==> src/rtl/encoder_pkg.sv <==
// encoder_pkg: shared types and helpers for the bit-scan encoder.
//   enc_state_t    : scanner FSM state (IDLE waits for a vector, BUSY emits beats)
//   vec_width(n)   : width of the scanned vector for an index width of n
package encoder_pkg;

    typedef enum logic {
        IDLE = 1'b0,
        BUSY = 1'b1
    } enc_state_t;

    function automatic int vec_width(input int n);
        return 2 ** n;
    endfunction

endpackage

==> src/rtl/priority_encoder.sv <==
// priority_encoder: purely combinational lowest-set-bit encoder.
//   vec    [2**N-1:0] in  : vector to inspect
//   idx    [N-1:0]    out : index of the lowest set bit (0 when vec is zero)
//   any               out : vec has at least one bit set
//   single            out : vec has at most one bit set
module priority_encoder
    import encoder_pkg::*;
#(
    parameter int N = 2
) (
    input  logic [vec_width(N)-1:0] vec,
    output logic [N-1:0]            idx,
    output logic                    any,
    output logic                    single
);

    localparam int W = vec_width(N);

    // Two's-complement trick isolates the lowest set bit as a one-hot word.
    logic [W-1:0] lowest_onehot;
    assign lowest_onehot = vec & (~vec + W'(1));

    // OR-chain of the index of the (only) hot bit; no priority mux is needed
    // because lowest_onehot has at most one bit set.
    logic [W:0][N-1:0] idx_chain;
    assign idx_chain[0] = '0;

    generate
        for (genvar gi = 0; gi < W; gi++) begin : g_idx
            localparam logic [N-1:0] BIT_IDX = N'(gi);
            assign idx_chain[gi+1] = idx_chain[gi] | (lowest_onehot[gi] ? BIT_IDX : '0);
        end
    endgenerate

    assign idx    = idx_chain[W];
    assign any    = |vec;
    // Clearing the lowest set bit leaves nothing iff at most one bit was set.
    assign single = ((vec & (vec - W'(1))) == '0);

endmodule

==> src/rtl/encoder_scan.sv <==
// encoder_scan: sequential bit-scan encoder.
// Accepts a 2**N-bit vector over valid/ready and emits the index of every set
// bit, lowest first, one per output handshake, flagging the final beat with
// last. An all-zero vector yields a single beat with zero=1, last=1, a=0.
//   clk, rst (async, active-high)
//   in_valid / in_ready / d [2**N-1:0]   : input vector handshake
//   out_valid / out_ready                : output beat handshake
//   a [N-1:0]  : index of the lowest pending set bit
//   last       : current beat is the final one for this vector
//   zero       : accepted vector was all zeros
module encoder_scan
    import encoder_pkg::*;
#(
    parameter int N = 2
) (
    input  logic                    clk,
    input  logic                    rst,
    input  logic                    in_valid,
    output logic                    in_ready,
    input  logic [vec_width(N)-1:0] d,
    output logic                    out_valid,
    input  logic                    out_ready,
    output logic [N-1:0]            a,
    output logic                    last,
    output logic                    zero
);

    localparam int W = vec_width(N);

    enc_state_t   state_reg;
    logic [W-1:0] pending_reg;

    logic [N-1:0] pe_idx;
    logic         pe_any;
    logic         pe_single;

    priority_encoder #(.N(N)) u_pe (
        .vec    (pending_reg),
        .idx    (pe_idx),
        .any    (pe_any),
        .single (pe_single)
    );

    logic busy;
    assign busy = (state_reg == BUSY);

    // Beat fields come straight from the registered pending vector, so they
    // stay stable while out_ready is low. They are gated with busy so that
    // IDLE presents all-zero outputs (pending==0 would otherwise read zero=1).
    assign out_valid = busy;
    assign a         = busy ? pe_idx : '0;
    assign zero      = busy & ~pe_any;
    assign last      = busy & pe_single;

    logic out_fire;
    assign out_fire = out_valid & out_ready;

    // Accepting on the final beat lets back-to-back vectors stream without
    // an idle cycle; this makes in_ready combinational from out_ready.
    assign in_ready = ~busy | (out_fire & last);

    // Pending vector with the index being emitted this beat removed.
    logic [W-1:0] cleared_next;
    assign cleared_next = pending_reg & ~(W'(1) << pe_idx);

    always_ff @(posedge clk or posedge rst) begin
        if (rst) begin
            state_reg   <= IDLE;
            pending_reg <= '0;
        end else begin
            case (state_reg)
                IDLE: begin
                    if (in_valid) begin
                        pending_reg <= d;
                        state_reg   <= BUSY;
                    end
                end
                BUSY: begin
                    if (out_ready) begin
                        if (!last) begin
                            pending_reg <= cleared_next;
                        end else if (in_valid) begin
                            pending_reg <= d;
                        end else begin
                            pending_reg <= '0;
                            state_reg   <= IDLE;
                        end
                    end
                end
                default: begin
                    state_reg   <= IDLE;
                    pending_reg <= '0;
                end
            endcase
        end
    end

endmodule

==> config.mk <==
export PLATFORM = asap7
export DESIGN_NAME = encoder_scan
export DESIGN_NICKNAME = d
export VERILOG_FILES = /design/src/rtl/encoder_pkg.sv /design/src/rtl/priority_encoder.sv /design/src/rtl/encoder_scan.sv
export SDC_FILE = /design/constraint.sdc
export NUM_CORES = 1
export LEC_CHECK = 0
export ABC_CLOCK_PERIOD_IN_PS = 270
export BUFFER_PORTS_ARGS = -buffer_cell BUFx2_ASAP7_75t_R
export CAP_MARGIN = 10
export CELL_PAD_IN_SITES_DETAIL_PLACEMENT = 1
export CELL_PAD_IN_SITES_GLOBAL_PLACEMENT = 2
export CORE_UTILIZATION = 30
export CORNER = TC
export CTS_CLUSTER_DIAMETER = 25
export DETAILED_ROUTE_END_ITERATION = 8
export PLACE_DENSITY_LB_ADDON = 0.2
export SYNTH_ARGS = -nofsm -noshare
export SYNTH_HDL_FRONTEND = slang
export SYNTH_SLANG_ARGS = --single-unit
==> constraint.sdc <==
# times in ps, capacitances in fF
create_clock -name clk -period 270 [get_ports clk]
set_input_delay 81 -clock clk [delete_from_list [all_inputs] [get_ports clk]]
set_output_delay 81 -clock clk [all_outputs]
set_load 10 [all_outputs]
==> qor.txt, run 1 <==
Status: complete, but fails checks
Failing checks: negative setup slack
Slew Limit Fails: 0
Row count: 17
Switch share: 0.472
Clock latency on the worst-skew pair: 36 ps
Die ar.: 44.7 um2
Placeable Area: 21.3 um2
VDD IR max: 12.6 mV
Final Hold Slack: 50.9 ps
Port buffer count: 13
Final instance area: 10.5 um2
Iter 0 DRT Violations: 1
M4 WL: 12 um
Distinct cells, synth: 21
M2 WL: 63 um
Global route overflow: 0
Reg power frac: 0.134
Worst-path fanout max: 4
CP Class: flip-flop to output port
Share of cells above drive strength 1: 0.600
Final worst slack: -23.0 ps
Power Total: 324 uW
Area after DPL: 9.45 um2
Vias: 623
ANT cells: 0
HP Class: primary input to asynchronous set/reset pin
Comb power frac: 0.793
Top cells by area, synth: DFFASRHQNx1 (29%), OA211x2 (11%), AND3x1 (9.3%)
Top sig layer: M5
M3 wire length: 88 um
Vias in the first global route: 653
Critical Path RT: 189 ps
Setup crit start: pending_reg[3]$_DFFE_PP0P_
Slew @ Worst Pin: 50.6 ps
Seq/Total Area, Yosys: 0.288
Vias per cell: 5.24
Largest net degree at the start of global routing: 14
Die height: 6.69 um
Final Cycle Share: 1.09
Mapped Area: 6.59 um2
Initial Utilization: 0.309
Final ANT Viol Nets: 0
Worst-path clk slew: 13 ps
Clock skew: 2.18 ps
Final Hold Fails: 0
First-pass GRT wire length: 280 um
Final setup viols: 5
Share of the synthesized area in the top cell type: 0.288
CTS Hold Bufs: 0
Lkg Pwr: 0.00840 uW
Worst setup EP type: output port
Unrepaired setup endpoints after global routing: true
Post-synthesis cell count: 54
Worst path cell trace: OA211x2, OAI21x1, NAND2x2, BUFx6f
GRT Total Usage: 0.0501
Root Driver: BUFx2
Synthesized flop and latch total: 5
CTS tree: built
Flip-flop count of the largest register after layout: 4
Cell taking the most area after synthesis: DFFASRHQNx1
Number of max-cap violations: 0
Placed Cells: 111
Net count reported at finish: 94
Highest Clock Rate: 3410 MHz
Highest-delay cell along the critical path: DFFASRHQNx1
Reg2reg start: pending_reg[0]$_DFFE_PP0P_
Delay of the slowest critical-path stage: 68 ps
Clock Sinks: 5
Max Root-Sink Buffers: 2
Arr. time, crit path: 212 ps
Synth-to-Final Area Change: 59.7%
Routed wire length: 166 um
DP Wirelength: 125 um
Crit path time final: 293 ps
FILL cells: 167
Clock network fraction of design power: 0.074
DRC: 0
Average size of a mapped cell: 0.122 um2
I/O pin count: 14
# H-tree levels: 1
Num CTS Buffers: 3
Power density over cell area: 30700 nW/um2
Synth warn: 1
Pre-antenna DRT Iters: 2
Die X: 6.69 um
Int Pwr: 171 uW
Sw power: 153 uW
DR WL/cell: 1.39 um
GP Congestion: 0.469
Max_slew headroom: 0.842
Crit path launch type: flip-flop
Setup TNS: -81.5 ps
Fin cells: 119
-- per-stage QoR --
step            util  setup slack, ps
3_3_place_gp   0.443             3.83
4_1_cts        0.490            -22.9
6_report       0.494            -23.0
3_5_place_dp   0.443             2.01
5_1_grt        0.494            -30.0
2_1_floorplan      -            -4.26
-- cell usage in the layout, fill, tap and decap left out --
master / netlist / routed
BUFx3: 1 / 13
BUFx2: 1 / 12
OA211x2: 6 / 6
AND3x1: 7 / 6
BUFx6f: 2 / 6
OA21x2: 5 / 5
DFFASRHQNx1: 5 / 5
TIEHIx1: 1 / 5
INVx1: 6 / 4
NAND2x1: 4 / 3
OR3x1: 3 / 3
AND2x2: 2 / 2
OR4x1: 2 / 2
AO21x1: 2 / 2
AOI21x1: 1 / 1
OA31x2: 1 / 1
INVx2: 0 / 1
AO32x1: 1 / 1
NOR3x1: 1 / 1
INVx5: 0 / 1
AND3x2: 0 / 1
AND4x2: 0 / 1
AND5x2: 0 / 1
OAI21x1: 1 / 1
NAND2x2: 0 / 1
-- final timing paths --
path	endpoint	slack [ps]	cells after the start
max	in_ready	-23	4
max in group asynchronous	out_valid$_DFF_PP0_	206	2
min in group clk	out_valid$_DFF_PP0_	82	3
min	pending_reg[0]$_DFFE_PP0P_	51	2
max reg2reg	pending_reg[1]$_DFFE_PP0P_	57	4
min reg2reg	out_valid$_DFF_PP0_	92	2
-- Yosys cell counts --
| cell type | count |
|---|---|
| AND5x1 | 1 |
| INVx1 | 6 |
| AND4x1 | 1 |
| AND2x2 | 2 |
| NOR3x1 | 1 |
| DFFASRHQNx1 | 5 |
| NAND2x1 | 4 |
| BUFx2 | 1 |
| AND3x1 | 7 |
| BUFx6f | 2 |
| TIEHIx1 | 1 |
| AOI21x1 | 1 |
| AO21x1 | 2 |
| BUFx3 | 1 |
| OA211x2 | 6 |
| OA31x2 | 1 |
| OR4x1 | 2 |
| OR3x1 | 3 |
| AO32x1 | 1 |
| OA21x2 | 5 |
| OAI21x1 | 1 |
-- worst max-delay path: cells and delay by family (launching register included) --
family                 cells  cell delay [ps]
DFF                        1               68
buffers and inverters      1               23
and+or+nand+nor            1               12
AOI/OAI and AO/OA          2               73
-- kinds of logic after synthesis --
family,synth area share
DFF,0.288
and+or+nand+nor,0.301
other,0.00664
buffers and inverters,0.108
AOI/OAI and AO/OA,0.296
-- power groups by stage --
| stage | Clock (uW) | Sequential (uW) | Combinational, uW |
|---|---|---|---|
| floorplan | 0 | 49.8 | 169 |
| finish | 23.9 | 43.2 | 256 |
| CTS | 23.7 | 43.2 | 252 |
| global placement | 0 | 44.5 | 214 |
| detailed placement | 0 | 44.8 | 215 |
| global route | 24.1 | 44.3 | 265 |
-- repair_timing --
action,4_1_cts,5_1_grt
pin swaps,4,1
endpoints found under the setup margin,5,5
gates cloned,0,0
setup buffers,3,1
resized for setup,17,0
-- metal layers --
| layer | up-vias | GRT usage |
|---|---|---|
| M6 | 0 | 0 |
| M4 | 5 | 0.0185 |
| M5 | 0 | 0.0139 |
| M3 | 25 | 0.110 |
| M7 | - | 0 |
| M1 | 253 | - |
| M2 | 340 | 0.0995 |
-- cell type report --
class	instances	area (um2)	share of cell area
Tie cell	5	0.219	0.0208
Multi-Input combinational cell	38	4.20	0.399
Inverter	6	0.335	0.0319
Clock buffer	4	0.292	0.0277
Sequential cell	5	1.90	0.180
Timing Repair Buffer	27	2.60	0.247
Tap cell	34	0.991	0.0942
Power figures use the tool's default switching activity.
==> run 2: changes to the inputs <==
Settings changed: PLACE_DENSITY set to 0.83, PLACE_DENSITY_LB_ADDON 0.2 to unset.
==> run 2 against run 1 <==
The flow still finishes with violations (negative setup slack). Sequential power rose by 3%. Critical path depth did not move. Global-route usage increased by 0.52 points. Wire length up 11%. Design area is 3.2% higher. Largest power group unchanged. Critical endpoint unchanged. Non-clock buffer count increased by 3.
==> qor.txt, run 2 (synthesized netlist as in run 1, its figures left out) <==
Buffers plus inverters on the worst setup path: 1
Most frequent cells in the layout: BUFx3 (16), BUFx2 (11), BUFx6f (7)
M2 WL: 64 um
Top sig layer: M5
Unrepaired setup endpoints after global routing: true
Lkg Pwr: 0.00890 uW
Worst setup EP type: output port
DRC: 0
Share of cells above drive strength 1: 0.614
Number of max-cap violations: 0
DP Wirelength: 135 um
Critical Path RT: 189 ps
Switch share: 0.466
Stages on worst setup path: 4
Highest-delay cell along the critical path: DFFASRHQNx1
Pre-antenna DRT Iters: 2
GRT Total Usage: 0.0553
Max_slew headroom: 0.852
Crit path launch type: flip-flop
Vias in the first global route: 676
Slew Limit Fails: 0
M4 WL: 9 um
Arr. time, crit path: 217 ps
Final ANT Viol Nets: 0
CP Class: flip-flop to output port
Initial Utilization: 0.309
HP Class: primary input to asynchronous set/reset pin
Slew @ Worst Pin: 47.2 ps
Final Hold Fails: 0
FF-to-FF setup slack: 41 ps
Delay of the slowest critical-path stage: 72 ps
Placeable Area: 21.3 um2
I/O pin count: 14
GP Congestion: 0.483
Crit-path leading delay family: compound AO/OA/AOI/OAI gates
Status: complete, but fails checks
Worst-path fanout max: 5
Clock latency on the worst-skew pair: 36 ps
Reg2reg start: pending_reg[3]$_DFFE_PP0P_
Comb power frac: 0.796
Flip-flop count of the largest register after layout: 4
Failing checks: negative setup slack
Die X: 6.69 um
Int Pwr: 179 uW
Max Root-Sink Buffers: 2
Clock network fraction of design power: 0.072
Highest Clock Rate: 3350 MHz
DR WL/cell: 1.51 um
Worst-path clk slew: 13 ps
Power Total: 335 uW
Port buffer count: 13
Sw power: 156 uW
Synth-to-Final Area Change: 64.8%
M3 wire length: 104 um
First-pass GRT wire length: 296 um
Num CTS Buffers: 3
Reg power frac: 0.132
Net count reported at finish: 97
Row count: 17
CTS Hold Bufs: 0
Clock Sinks: 5
Power density over cell area: 30900 nW/um2
Global route overflow: 0
CTS tree: built
Largest net degree at the start of global routing: 14
Reg2Reg Depth: 6
Iter 0 DRT Violations: 17
# H-tree levels: 1
Commonest non-fill, non-tap cell in the layout: BUFx3
Clock skew: 1.38 ps
Final setup viols: 5
Worst path cell trace: OA211x2, OAI21x1, NAND2x2, BUFx6f
Final worst slack: -28.5 ps
Die height: 6.69 um
ANT cells: 0
Register area: 1.90 um2
VDD IR max: 9.84 mV
Root Driver: BUFx2
Crit path time final: 298 ps
Vias per cell: 5.16
FILL cells: 155
Final Cycle Share: 1.11
Multi-input logic area: 4.20 um2
Vias: 629
Pre-CTS WS: 1.02 ps
Routed wire length: 184 um
RR Endpoint: pending_reg[1]$_DFFE_PP0P_
Die ar.: 44.7 um2
## run 2: cell count changes in the layout (fill, tap and decap cells not counted), sizes merged
cell  delta
BUF      +3
## run 2: repair_timing
action / 4_1_cts / 5_1_grt
gates resized for setup: 17 / 2
pin swaps: 7 / 2
endpoints found under the hold margin: 0 / 0
setup buffers: 5 / 2
endpoints found under the setup margin: 5 / 6
## run 2: power by group through the flow
stage	Sequential, uW	Combinational, uW	Clock [uW]
after floorplan	49.8	169	0
after global placement	45.4	214	0
after detailed placement	45.5	215	0
after CTS	44.2	256	24.5
after global routing	45.0	274	25.4
final	44.3	267	24.2
## run 2: how the worst max path moves through the flow
stage | from | endpoint | slack (ps)
6_report | pending_reg[3]$_DFFE_PP0P_ | in_ready | -28
5_1_grt | pending_reg[3]$_DFFE_PP0P_ | in_ready | -33
4_1_cts | pending_reg[3]$_DFFE_PP0P_ | in_ready | -27
3_5_place_dp | pending_reg[3]$_DFFE_PP0P_ | in_ready | 1
3_3_place_gp | pending_reg[3]$_DFFE_PP0P_ | in_ready | 4
2_1_floorplan | pending_reg[2]$_DFFE_PP0P_ | in_ready | -4
## run 2: layer usage
metal | vias to the layer above | track usage
M4 | 6 | 0.0233
M1 | 259 | -
M6 | 0 | 0
M7 | - | 0
M5 | 0 | 0.0199
M2 | 340 | 0.100
M3 | 24 | 0.124
## run 2: worst reg2reg max path: cells and delay by family, from the launching register on
kind / cells / stage delay [ps]
and+or+nand+nor: 2 / 54
DFF: 1 / 72
buffers and inverters: 3 / 65
AOI/OAI and AO/OA: 1 / 34
## run 2: layout make-up
class	count	share of cell area
flip-flops and latches	5	0.174
clock buffers	4	0.0268
multi-input cells	38	0.387
well taps	34	0.0913
inverters	6	0.0309
repair buffers	30	0.270
tie cells	5	0.0201
## run 2: through the flow
step	hold slack [ps]	utilization	cell area [um2]	std cells	setup TNS, ps
5_1_grt	51.5	0.510	10.9	122	-124
2_1_floorplan	70.5	-	7.14	58	-6.04
3_3_place_gp	89.8	0.443	9.45	111	0
6_report	52.9	0.510	10.9	122	-103
4_1_cts	51.1	0.498	10.6	120	-95.7
3_5_place_dp	91.1	0.443	9.45	111	0
==> run 3: changes to the inputs <==
Settings changed: ABC_AREA set to 1, ABC_CLOCK_PERIOD_IN_PS 270 to 255, CORE_UTILIZATION 30 to 28, PLACE_DENSITY 0.83 to 0.81.
Clock period 270 ps to 255 ps, I/O delays scaled along.
==> run 3 against run 2 <==
The run still ends with negative setup slack unresolved. Worst hold slack got worse by 6.5 ps. Core utilization fell by 4.9 points. Clock-buffer cell count did not move. Final cell count rose by 4.9%. Total power rose by 8.3%. Synthesized area rose by 7.5%. Wire length fell by 22%. First-iteration DRC count fell by 76%. Sequential share of layout area fell by 0.39 points. Synthesized cell count rose by 7.4%.
==> qor.txt, run 3 <==
Largest net degree at the start of global routing: 9
Post-synthesis cell count: 58
M3 wire length: 70 um
Distinct cells, synth: 16
GRT Total Usage: 0.0403
DR WL/cell: 1.12 um
I/O pin count: 14
Vias in the first global route: 585
Final worst slack: -45.3 ps
Mapped Area: 7.09 um2
CTS tree: built
Share of the synthesized area in the top cell type: 0.267
DRC: 0
Crit path time final: 300 ps
Initial Utilization: 0.293
Clock Sinks: 5
Simple-Gate Fraction of Synth Area: 0.313
FF-to-FF setup slack: 28 ps
Top cells by area, synth: DFFASRHQNx1 (27%), OAI21x1 (16%), NAND2x2 (12%)
M2 WL: 53 um
Global route overflow: 0
HP Class: primary input to asynchronous set/reset pin
Worst Setup EP: in_ready
Reg2reg start: pending_reg[0]$_DFFE_PP0P_
Num CTS Buffers: 3
Routed wire length: 143 um
Ys flop type: DFFASRHQNx1
Vias: 577
Max Root-Sink Buffers: 2
Die X: 7.03 um
First-pass GRT wire length: 246 um
Max_slew headroom: 0.804
Combinational family with the most area after synthesis: simple AND/OR/NAND/NOR gates
Failing checks: negative setup slack
Row count: 18
Share of synthesized cell area in full adder, half adder and majority cells: 0
Final Cycle Share: 1.18
Slew @ Worst Pin: 62.8 ps
Iter 0 DRT Violations: 4
Synth-to-Final Area Change: 56.8%
M4 WL: 13 um
Die height: 7.03 um
GP Congestion: 0.471
Critical Path RT: 179 ps
Final Hold Slack: 46.4 ps
Root Driver: BUFx2
DP Wirelength: 121 um
# H-tree levels: 1
CTS Hold Bufs: 0
FILL cells: 183
RR Endpoint: pending_reg[2]$_DFFE_PP0P_
Flip-flop count of the largest register after layout: 4
Crit path launch type: flip-flop
XOR/XNOR share of the synthesized area: 0
Die ar.: 49.4 um2
Register area: 1.90 um2
Pre-CTS WS: -14.6 ps
Status: complete, but fails checks
VDD IR max: 9.70 mV
Power density over cell area: 32700 nW/um2
Net count reported at finish: 101
Pre-antenna DRT Iters: 2
Final ANT Viol Nets: 0
Seq/Total Area, Yosys: 0.267
Reg2Reg Depth: 8
Average size of a mapped cell: 0.122 um2
Commonest non-fill, non-tap cell in the layout: BUFx3
Cell taking the most area after synthesis: DFFASRHQNx1
Share of cells above drive strength 1: 0.533
Post-synth top cells: INVx1 (10), OAI21x1 (10), NAND2x2 (6)
Synth warn: 1
Slew Limit Fails: 0
Asr flop ratio synth: 1.00
Post-synthesis compound-gate area fraction: 0.286
Clock skew: 1.73 ps
Unrepaired setup endpoints after global routing: true
Synthesized flop and latch total: 5
Final Hold Fails: 0
Worst setup EP type: output port
Vias per cell: 4.51
Highest Clock Rate: 3330 MHz
Final setup viols: 5
Number of max-cap violations: 0
Arr. time, crit path: 224 ps
ANT cells: 0
CP Class: flip-flop to output port
Placeable Area: 24.1 um2
Lkg Pwr: 0.00857 uW
Port buffer count: 13
Multi-input logic area: 4.34 um2
Clock latency on the worst-skew pair: 36 ps
Worst-path clk slew: 12 ps
Setup crit start: pending_reg[0]$_DFFE_PP0P_
Worst-path fanout max: 3
Most frequent cells in the layout: BUFx3 (14), BUFx2 (12), INVx1 (10), OAI21x1 (10)
## run 3: cell families (layout without fill, tap and decap cells)
group,count (synthesis),count (layout)
and+or+nand+nor,20,20
AOI/OAI and AO/OA,17,17
buffers and inverters,15,45
DFF,5,5
other,1,5
## run 3: critical path: stages (launching register included)
cell and delay, ps:
DFFASRHQNx1 68, BUFx3 30, NOR2x2 17, NOR2x2 13, OAI21x1 21, NAND2x2 13, BUFx6f 25
## run 3: power breakdown
part / switching (uW) / internal [uW] / leakage, uW
clock: 9.44 / 15.7 / 0.000273
sequential: 14.5 / 36.4 / 0.000862
combinational: 159 / 128 / 0.00743
total: 183 / 180 / 0.00857
## run 3: final cells by class
| type | count | share of cell area |
|---|---|---|
| Tie cell | 5 | 0.0197 |
| Sequential cell | 5 | 0.171 |
| Multi-Input combinational cell | 37 | 0.391 |
| Inverter | 13 | 0.0564 |
| Tap cell | 36 | 0.0945 |
| Timing Repair Buffer | 28 | 0.241 |
| Clock buffer | 4 | 0.0262 |
## run 3: repair_timing
action                     CTS  global route
setup buffers                2             1
cloned                       0             0
gates resized for setup     16             1
pin swaps                    4             0
setup endpoints to repair    5             5
## run 3: worst min path at each step
stage / start / endpoint / cells after the start
after floorplan: rst / out_valid$_DFF_PP0_ / 1
after global placement: rst / pending_reg[1]$_DFFE_PP0P_ / 2
after detailed placement: rst / pending_reg[0]$_DFFE_PP0P_ / 2
after CTS: rst / pending_reg[1]$_DFFE_PP0P_ / 2
after global routing: rst / pending_reg[1]$_DFFE_PP0P_ / 2
final: rst / pending_reg[1]$_DFFE_PP0P_ / 2
## run 3: layer usage
metal,vias to the layer above,track usage,share of wire
M7,-,0,0
M6,0,0,0
M5,0,0.0241,0.042
M4,9,0.0211,0.091
M3,25,0.0816,0.49
M2,301,0.0715,0.37
M1,242,-,-
## run 3: per-stage QoR
| step | instance area [um2] | util | total power (uW) | setup TNS, ps | std cells |
|---|---|---|---|---|---|
| after floorplan | 7.32 | - | 239 | -1.33 | 62 |
| after global placement | 10.1 | 0.417 | 299 | -40.7 | 121 |
| after detailed placement | 10.1 | 0.417 | 301 | -46.4 | 121 |
| after CTS | 11.0 | 0.454 | 361 | -182 | 127 |
| after global routing | 11.1 | 0.460 | 376 | -224 | 128 |
| final | 11.1 | 0.460 | 363 | -191 | 128 |
